### src/rtl/mmio_pfvf_router.sv
// mmio_pfvf_router: table-driven MMIO router, one outstanding read with completion timeout.
// Optional event counters are compiled in with `define MMIO_ROUTER_STATS_EN.
module mmio_pfvf_router #(
    parameter int NUM_FUNCS   = 8,
    parameter int PF_W        = 3,
    parameter int VF_W        = 11,
    parameter int ADDR_W      = 20,
    parameter int DATA_W      = 64,
    parameter int TAG_W       = 8,
    parameter int TIMEOUT_CYC = 256,
    parameter logic [NUM_FUNCS*PF_W-1:0] FUNC_PF =
        {3'd4, 3'd3, 3'd2, 3'd1, 3'd0, 3'd0, 3'd0, 3'd0},
    parameter logic [NUM_FUNCS*VF_W-1:0] FUNC_VF =
        {11'd0, 11'd0, 11'd0, 11'd0, 11'd2, 11'd1, 11'd0, 11'd0},
    parameter logic [NUM_FUNCS-1:0]      FUNC_VA = 8'b0000_1110
) (
    input  logic                        clk,
    input  logic                        rst_n,
    input  logic                        req_valid,
    output logic                        req_ready,
    input  logic                        req_write,
    input  logic [PF_W-1:0]             req_pf,
    input  logic [VF_W-1:0]             req_vf,
    input  logic                        req_va,
    input  logic [ADDR_W-1:0]           req_addr,
    input  logic [DATA_W-1:0]           req_wdata,
    input  logic [TAG_W-1:0]            req_tag,
    output logic [NUM_FUNCS-1:0]        fn_req_valid,
    input  logic [NUM_FUNCS-1:0]        fn_req_ready,
    output logic                        fn_req_write,
    output logic [ADDR_W-1:0]           fn_req_addr,
    output logic [DATA_W-1:0]           fn_req_wdata,
    output logic [TAG_W-1:0]            fn_req_tag,
    input  logic [NUM_FUNCS-1:0]        fn_rsp_valid,
    input  logic [NUM_FUNCS*DATA_W-1:0] fn_rsp_data,
    output logic                        rsp_valid,
    output logic [DATA_W-1:0]           rsp_data,
    output logic [TAG_W-1:0]            rsp_tag,
    output logic                        rsp_err,
    output logic [15:0]                 stat_unmapped,
    output logic [15:0]                 stat_timeout
);

    localparam int IDX_W = (NUM_FUNCS > 1) ? $clog2(NUM_FUNCS) : 1;
    localparam int TO_W  = $clog2(TIMEOUT_CYC);
    localparam logic [TO_W-1:0] TO_LAST = TO_W'(TIMEOUT_CYC - 1);

    typedef enum logic [1:0] {
        IDLE     = 2'd0,
        ISSUE    = 2'd1,
        WAIT_RSP = 2'd2,
        RESPOND  = 2'd3
    } state_t;

    state_t               state_q;
    logic                 req_ready_q;
    logic [IDX_W-1:0]     idx_q;
    logic [TO_W-1:0]      to_cnt_q;
    logic [NUM_FUNCS-1:0] fn_req_valid_q;
    logic                 fn_req_write_q;
    logic [ADDR_W-1:0]    fn_req_addr_q;
    logic [DATA_W-1:0]    fn_req_wdata_q;
    logic [TAG_W-1:0]     fn_req_tag_q;
    logic                 rsp_valid_q;
    logic [DATA_W-1:0]    rsp_data_q;
    logic [TAG_W-1:0]     rsp_tag_q;
    logic                 rsp_err_q;

    logic [NUM_FUNCS-1:0] match_s;
    logic                 hit_s;
    logic [IDX_W-1:0]     hit_idx_s;
    logic [NUM_FUNCS-1:0] hit_oh_s;
    logic                 accept_s;
    logic                 rsp_hit_s;
    logic                 timeout_s;

    // Function table lookup; scanning downward lets the lowest matching entry win.
    always_comb begin
        match_s   = '0;
        hit_idx_s = '0;
        hit_oh_s  = '0;
        for (int i = 0; i < NUM_FUNCS; i++) begin
            match_s[i] = (req_pf == FUNC_PF[i*PF_W +: PF_W]) && (req_va == FUNC_VA[i]) &&
                         (!req_va || (req_vf == FUNC_VF[i*VF_W +: VF_W]));
        end
        for (int i = NUM_FUNCS - 1; i >= 0; i--) begin
            hit_idx_s = match_s[i] ? IDX_W'(i) : hit_idx_s;
        end
        hit_s              = |match_s;
        hit_oh_s[hit_idx_s] = hit_s;
    end

    assign accept_s  = req_valid && req_ready_q;
    assign rsp_hit_s = (state_q == WAIT_RSP) && fn_rsp_valid[idx_q];
    assign timeout_s = (state_q == WAIT_RSP) && !fn_rsp_valid[idx_q] && (to_cnt_q == TO_LAST);

    // Request/response FSM; every upstream and downstream output comes straight from these flops.
    always_ff @(posedge clk or negedge rst_n) begin
        if (!rst_n) begin
            state_q        <= IDLE;
            req_ready_q    <= 1'b0;
            idx_q          <= '0;
            to_cnt_q       <= '0;
            fn_req_valid_q <= '0;
            fn_req_write_q <= 1'b0;
            fn_req_addr_q  <= '0;
            fn_req_wdata_q <= '0;
            fn_req_tag_q   <= '0;
            rsp_valid_q    <= 1'b0;
            rsp_data_q     <= '0;
            rsp_tag_q      <= '0;
            rsp_err_q      <= 1'b0;
        end else begin
            rsp_valid_q <= 1'b0;
            case (state_q)
                IDLE: begin
                    if (accept_s) begin
                        fn_req_write_q <= req_write;
                        fn_req_addr_q  <= req_addr;
                        fn_req_wdata_q <= req_wdata;
                        fn_req_tag_q   <= req_tag;
                        if (hit_s) begin
                            state_q        <= ISSUE;
                            req_ready_q    <= 1'b0;
                            idx_q          <= hit_idx_s;
                            fn_req_valid_q <= hit_oh_s;
                        end else if (!req_write) begin
                            state_q     <= RESPOND;
                            req_ready_q <= 1'b0;
                            rsp_valid_q <= 1'b1;
                            rsp_data_q  <= '1;
                            rsp_tag_q   <= req_tag;
                            rsp_err_q   <= 1'b1;
                        end else begin
                            req_ready_q <= 1'b1;
                        end
                    end else begin
                        req_ready_q <= 1'b1;
                    end
                end
                ISSUE: begin
                    if (fn_req_ready[idx_q]) begin
                        fn_req_valid_q <= '0;
                        to_cnt_q       <= '0;
                        if (fn_req_write_q) begin
                            state_q     <= IDLE;
                            req_ready_q <= 1'b1;
                        end else begin
                            state_q <= WAIT_RSP;
                        end
                    end else begin
                        fn_req_valid_q <= fn_req_valid_q;
                    end
                end
                WAIT_RSP: begin
                    // A response in the final timeout cycle still counts as a good completion.
                    if (rsp_hit_s) begin
                        state_q     <= RESPOND;
                        rsp_valid_q <= 1'b1;
                        rsp_data_q  <= fn_rsp_data[idx_q*DATA_W +: DATA_W];
                        rsp_tag_q   <= fn_req_tag_q;
                        rsp_err_q   <= 1'b0;
                    end else if (timeout_s) begin
                        state_q     <= RESPOND;
                        rsp_valid_q <= 1'b1;
                        rsp_data_q  <= '1;
                        rsp_tag_q   <= fn_req_tag_q;
                        rsp_err_q   <= 1'b1;
                    end else begin
                        to_cnt_q <= to_cnt_q + TO_W'(1);
                    end
                end
                RESPOND: begin
                    state_q     <= IDLE;
                    req_ready_q <= 1'b1;
                end
                default: begin
                    state_q        <= IDLE;
                    req_ready_q    <= 1'b0;
                    fn_req_valid_q <= '0;
                end
            endcase
        end
    end

    assign req_ready    = req_ready_q;
    assign fn_req_valid = fn_req_valid_q;
    assign fn_req_write = fn_req_write_q;
    assign fn_req_addr  = fn_req_addr_q;
    assign fn_req_wdata = fn_req_wdata_q;
    assign fn_req_tag   = fn_req_tag_q;
    assign rsp_valid    = rsp_valid_q;
    assign rsp_data     = rsp_data_q;
    assign rsp_tag      = rsp_tag_q;
    assign rsp_err      = rsp_err_q;

`ifdef MMIO_ROUTER_STATS_EN
    logic [15:0] stat_unmapped_q;
    logic [15:0] stat_unmapped_d;
    logic [15:0] stat_timeout_q;
    logic [15:0] stat_timeout_d;
    logic        unmapped_s;

    assign unmapped_s = accept_s && !hit_s;

    // Saturating event counters.
    always_comb begin
        stat_unmapped_d = (unmapped_s && (stat_unmapped_q != 16'hFFFF)) ?
                          stat_unmapped_q + 16'd1 : stat_unmapped_q;
        stat_timeout_d  = (timeout_s && (stat_timeout_q != 16'hFFFF)) ?
                          stat_timeout_q + 16'd1 : stat_timeout_q;
    end

    // Counter state, cleared only by reset.
    always_ff @(posedge clk or negedge rst_n) begin
        if (!rst_n) begin
            stat_unmapped_q <= 16'h0000;
            stat_timeout_q  <= 16'h0000;
        end else begin
            stat_unmapped_q <= stat_unmapped_d;
            stat_timeout_q  <= stat_timeout_d;
        end
    end

    assign stat_unmapped = stat_unmapped_q;
    assign stat_timeout  = stat_timeout_q;
`else
    assign stat_unmapped = 16'h0000;
    assign stat_timeout  = 16'h0000;
`endif

endmodule

### config.mk
export PLATFORM = ihp-sg13g2
export DESIGN_NAME = mmio_pfvf_router
export DESIGN_NICKNAME = d
export VERILOG_FILES = /design/src/rtl/mmio_pfvf_router.sv
export SDC_FILE = /design/constraint.sdc
export NUM_CORES = 1
export LEC_CHECK = 0
export BUFFER_PORTS_ARGS = -buffer_cell sg13g2_buf_2
export CAP_MARGIN = 5
export CORE_UTILIZATION = 26
export CTS_BUF_LIST = sg13g2_buf_4 sg13g2_buf_8
export DETAILED_ROUTE_END_ITERATION = 8
export SLEW_MARGIN = 25
export SYNTH_ARGS = -nofsm -noshare
export SYNTH_HDL_FRONTEND = slang
export SYNTH_SLANG_ARGS = --single-unit
### constraint.sdc
create_clock -name clk -period 1.9 [get_ports clk]
set_input_delay 0.19 -clock clk [delete_from_list [all_inputs] [get_ports clk]]
set_output_delay 0.19 -clock clk [all_outputs]
set_load 0.01 [all_outputs]
==> reports/qor.yml, run 1 <==
yosysMostFrequentCell: "dfrbpq_1"
die_h_um: 318
hpwlAfterDp_um: 73300
final_util: 0.380
syn_to_final_growth_pct: 44.5
cts_setup_buffers: 0
vias: 11500
hold_path_end: "fn_req_wdata[30]"
vdd_ir_drop_max_uv: 8810
wl_metal3_um: 43000
rsz0062_at_grt: "false"
overflow: 0
post_drt_via_cell_ratio: 6.14
slowest_delay_ps: 250
htree_levels: 5
worstPathCellList: "mux4_1 -> mux2_1 -> and2_1 -> a221oi_1 -> buf_8 -> buf_8 -> buf_1 -> a22oi_1"
dr.pass1.iters: 4
dieArea_mm2: 0.101
grtUsageTotal: 0.104
row_count: 74
start_util: 0.263
wl_um: 84100
avgSynthCellArea_um2: 22.5
path_common_cell: "buf_8"
crit_path_end_kind: "flip-flop"
fillers: 4844
hold_viol: 0
crit_path_top_delay_cell: "mux4_1"
io_pins: 847
drive_gt1_frac: 0.475
drtIter0Drc: 636
grt_max_degree: 17
num_tap_cells: 0
maxSlewViolCount: 0
status: "complete, but fails checks"
fmax_ghz: 0.604
cts_resized: 0
cts_root_buf: "buf_8"
timing.rr.end: "rsp_data[22]"
reg2regPathDepth: 8
antenna_found_initial: 0
cts.sinks: 189
crit_required_ps: 2070
syn_area_mm2: 0.0208
drv_fanout: 1
clockBufferDepth: 3
failed_checks: "fanout limit"
postSynthCellCount: 921
r2r-start: "idx_q[2]"
hold_start: "req_wdata[30]"
powerDensity_mw_per_mm2: 713
clkLatencyLatePin_ps: 320
instances_no_fill: 1871
grt_pass1_vias: 12700
wl_metal4_um: 1290
drcViolationCount: 0
ys_warn_count: 1
setup_tns_ps: 0
hold-path-cell-count: 2
place_congestion: 0.715
netlist-cell-type-count: 29
leakage_nw: 3300
cts_tree: "built"
final-setup-viol-count: 0
path_class: "reg2reg"
clk_pin_slew_ps: 30
holdWs_ps: 63.4
critPathMaxFanout: 8
fin_crit_ps: 1660
io_buffers: 814
min_path_type: "in2reg"
dpl.cell_count: 1802
drt-metal2-wl_um: 39800
ys_top_cells_by_area: "dfrbpq_1, mux4_1, mux2_1"
ys_seq_area_frac: 0.446
core-area_mm2: 0.0789
die_w_um: 318
numCtsBuffers: 49
wl_per_cell_um: 44.9
num_antenna_cells: 0
start_kind: "flip-flop"
worst_slew_pin_slew_ps: 335
yosys.area.top_type: "dfrbpq_1"
synthTopCellsByCount: "dfrbpq_1, mux4_1, mux2_1"
timing.final.crit_share: 0.871
reg2reg_slack_ps: 240
final_antenna_net_count: 0
yosys.area.top_type_share: 0.446
crit_arrival_ps: 1830
maxCapViolCount: 0
skew_ps: 11.5
grt_pass1_wl_um: 113000
slew_headroom: 0.866
ys_dominant_reg_cell: "dfrbpq_1"
ys_seq_elements: 189
layout.nets: 2509
## where the power goes
group	switching, W	total, W	internal, W
Sequential	0.000648	0.00834	0.00770
Combinational	0.00440	0.00999	0.00559
Clock	0.00116	0.00305	0.00189
Total	0.00621	0.0214	0.0152
## kinds of logic (layout without fill, tap and decap cells)
family | Yosys count | after routing | synth area share
buffers and inverters | 190 | 1109 | 0.0711
xor gates and xnor gates | 5 | 5 | 0.00350
and+or+nand+nor | 133 | 133 | 0.0588
DFF | 189 | 189 | 0.446
muxes | 254 | 254 | 0.348
other | 1 | 32 | 0.000350
AOI/OAI and AO/OA | 149 | 149 | 0.0719
## critical path: cells and delay by family (launching register included)
| kind | cells | cell delay [ps] |
|---|---|---|
| AOI/OAI and AO/OA | 2 | 290 |
| buffers and inverters | 3 | 420 |
| DFF | 1 | 230 |
| muxes | 2 | 450 |
| and+or+nand+nor | 1 | 120 |
## worst max path at each step
stage          startpoint           end  cells past startpoint
6_report         idx_q[2]  rsp_data[22]                      8
5_1_grt          idx_q[2]  rsp_data[15]                      8
4_1_cts          idx_q[2]  rsp_data[22]                      8
3_5_place_dp     idx_q[2]  rsp_data[18]                      8
3_3_place_gp     idx_q[2]  rsp_data[15]                      8
2_1_floorplan    idx_q[2]    rsp_tag[3]                     10
## flip-flops by register name, summed over array words and instances, names as in the netlist
register      cells
fn_req_addr      20
fn_req_tag        8
fn_req_valid      8
fn_req_wdata     64
fn_req_write      1
idx_q             3
req_ready         1
rsp_data         64
rsp_err           1
rsp_tag           8
rsp_valid         1
state_q           2
to_cnt_q          8
## area by class of cell
type | count | area (um^2) | area share
Tie cell | 32 | 232 | 0.00774
Clock inverter | 3 | 16.3 | 0.000544
Inverter | 74 | 403 | 0.0134
Timing Repair Buffer | 983 | 8920 | 0.297
Sequential cell | 189 | 9260 | 0.309
Multi-Input combinational cell | 541 | 10000 | 0.334
Clock buffer | 49 | 1160 | 0.0385
## cell usage in the layout (no fill, tap or decap), drive strengths merged
master / Yosys / final
and2: 8 / 8
nor2b: 6 / 6
dlygate4sd3: 0 / 17
a21o: 3 / 3
a21oi: 9 / 9
a22oi: 67 / 67
tielo: 1 / 32
or2: 1 / 1
o21ai: 68 / 68
mux2: 123 / 123
nor4: 7 / 7
dfrbpq: 189 / 189
nor3: 9 / 9
nand3: 6 / 6
a221oi: 2 / 2
xnor2: 5 / 5
nor2: 15 / 15
and4: 3 / 3
nand2: 4 / 4
inv: 74 / 77
and3: 4 / 4
nand4: 1 / 1
mux4: 131 / 131
nand2b: 69 / 69
buf: 116 / 1015
## metal layers
| layer | share of wire | up-vias | track usage |
|---|---|---|---|
| Metal1 | - | 5579 | - |
| Metal2 | 0.47 | 5701 | 0.223 |
| Metal3 | 0.51 | 214 | 0.192 |
| Metal4 | 0.015 | 0 | 0.000673 |
| Metal5 | 0 | - | 0 |
## per-stage QoR
step                      setup WS, ps  power (W)  area, um^2
after floorplan                    478     0.0149       21000
after global placement             305     0.0182       28500
after detailed placement           239     0.0183       28500
after CTS                          226     0.0214       29700
after global routing              58.6     0.0224       30000
final                              244     0.0214       30000
## repair_timing
item	in CTS	in global routing
endpoints found under the hold margin	0	17
hold buffers	0	17
setup endpoints to repair	0	0
Note: power is estimated with default switching activity, not from simulation.
==> run 2, diff against run 1 <==
--- a/config.mk
+++ b/config.mk
@@ -5,8 +5,9 @@
 export SDC_FILE = /design/constraint.sdc
 export NUM_CORES = 1
 export LEC_CHECK = 0
-export BUFFER_PORTS_ARGS = -buffer_cell sg13g2_buf_2
+export BUFFER_PORTS_ARGS = -buffer_cell sg13g2_buf_4
 export CAP_MARGIN = 5
+export CORE_ASPECT_RATIO = 1.5
 export CORE_UTILIZATION = 26
 export CTS_BUF_LIST = sg13g2_buf_4 sg13g2_buf_8
 export DETAILED_ROUTE_END_ITERATION = 8
==> run 2 against run 1 <==
The run still ends with fanout limit unresolved. Non-clock buffer count shrank 17. Clock power barely moved. Clock skew decreased by 1.4 ps. Design area grew 14%.
==> reports/qor.yml, run 2 (synthesized netlist as in run 1, its figures left out) <==
maxCapViolCount: 0
status: "complete, but fails checks"
worst_slew_pin_slew_ps: 397
use_metal3: 0.190
grt_pass1_vias: 12300
slowest_delay_ps: 270
antenna_found_initial: 1
worstPathCellList: "mux4_1 -> mux2_1 -> and2_1 -> a221oi_1 -> buf_4 -> buf_8 -> buf_1 -> a22oi_1"
io_buffers: 814
syn_to_final_growth_pct: 64.5
drcViolationCount: 0
fmax_ghz: 0.578
leakage_nw: 3160
grt_use_metal2: 0.220
grt_pass1_wl_um: 112000
layout.nets: 2492
min_path_type: "in2reg"
cts.sinks: 189
regArea_mm2: 0.00926
mostFrequentLayoutCell: "buf_4"
hpwlAfterDp_um: 73300
final_antenna_net_count: 0
drv_fanout: 1
cts_root_buf: "buf_8"
failed_checks: "fanout limit"
die_h_um: 381
fin_crit_ps: 1730
crit_buf_inv: 3
row_count: 91
num_tap_cells: 0
vias: 10900
clockBufferDepth: 3
critPathMaxFanout: 8
core-area_mm2: 0.0793
clk_pin_slew_ps: 30
wl_um: 81900
grtUsageTotal: 0.103
metal4_usage: 0.00180
dpl.cell_count: 1800
crit_path_end_kind: "flip-flop"
num_antenna_cells: 0
skew_ps: 10.1
crit_required_ps: 2080
maxSlewViolCount: 0
crit_arrival_ps: 1910
rsz0062_at_grt: "false"
grt_max_degree: 17
timing.final.crit_share: 0.910
start_kind: "flip-flop"
vdd_ir_drop_max_uv: 21300
multi_input_area_mm2: 0.0100
setup_tns_ps: 0
top_usage_layer: "Metal2"
place_congestion: 0.696
numCtsBuffers: 49
crit_family: "multiplexers"
overflow: 0
die_w_um: 266
fillers: 4594
dieArea_mm2: 0.101
wl_per_cell_um: 44.2
drive_gt1_frac: 0.480
io_pins: 847
post_drt_via_cell_ratio: 5.87
path_class: "reg2reg"
final-setup-viol-count: 0
dr.pass1.iters: 4
htree_levels: 5
crit_path_top_delay_cell: "mux4_1"
powerDensity_mw_per_mm2: 653
final_cell_mix: "buf_4, dfrbpq_1, mux4_1"
drtIter0Drc: 524
start_util: 0.262
hold_viol: 0
clkLatencyLatePin_ps: 320
slew_headroom: 0.842
instances_no_fill: 1854
cts_resized: 0
cts_tree: "built"
run 2: changes by cell type in the layout (fill, tap and decap cells not counted):
cell           delta
buf_2           -812
buf_8             -2
dlygate4sd3_1    -15
buf_4           +815
buf_1             -3
run 2: what timing repair did:
action / in CTS / in global routing
endpoints found under the hold margin: 0 / 2
hold buffers: 0 / 2
setup buffers: 0 / 0
setup endpoints to repair: 0 / 0
run 2: power by group:
part | total, W | switching [W] | internal, W
clock | 0.00304 | 0.00114 | 0.00189
sequential | 0.00839 | 0.000689 | 0.00770
combinational | 0.0109 | 0.00438 | 0.00651
total | 0.0223 | 0.00621 | 0.0161
run 2: final timing paths:
| check | from | to | slack [ps] | cells past startpoint |
|---|---|---|---|---|
| min in group asynchronous | rst_n | rsp_data[50] | 210 | 2 |
| min | req_addr[6] | fn_req_addr[6] | 60 | 2 |
| max reg2reg | idx_q[2] | rsp_data[17] | 170 | 8 |
| min reg2reg | rsp_data[31] | rsp_data[31] | 300 | 2 |
| max | idx_q[2] | rsp_data[17] | 170 | 8 |
| max in group asynchronous | rst_n | fn_req_wdata[29] | 1090 | 4 |
run 2: cell type report:
class	count	area share
sequential	189	0.271
tie	32	0.00680
timing repair buffer	966	0.383
clock inverter	3	0.000478
clock buffer	49	0.0338
inverter	74	0.0118
multi-input combinational	541	0.293
run 2: routing by layer:
layer	wire, um	vias to the layer above
Metal1	-	5545
Metal2	37000	5190
Metal3	43600	141
Metal4	1300	0
Metal5	0	-
run 2: stage by stage:
step / power, W / cell area [um^2] / hold WS (ps) / setup slack [ps] / utilization
after CTS: 0.0225 / 34100 / 26.6 / 193 / 0.430
after global placement: 0.0192 / 32900 / 288 / 239 / 0.416
final: 0.0223 / 34100 / 64.9 / 171 / 0.431
after detailed placement: 0.0193 / 32900 / 289 / 189 / 0.416
after floorplan: 0.0149 / 21000 / 273 / 478 / -
after global routing: 0.0234 / 34100 / 0.872 / 51.0 / 0.431
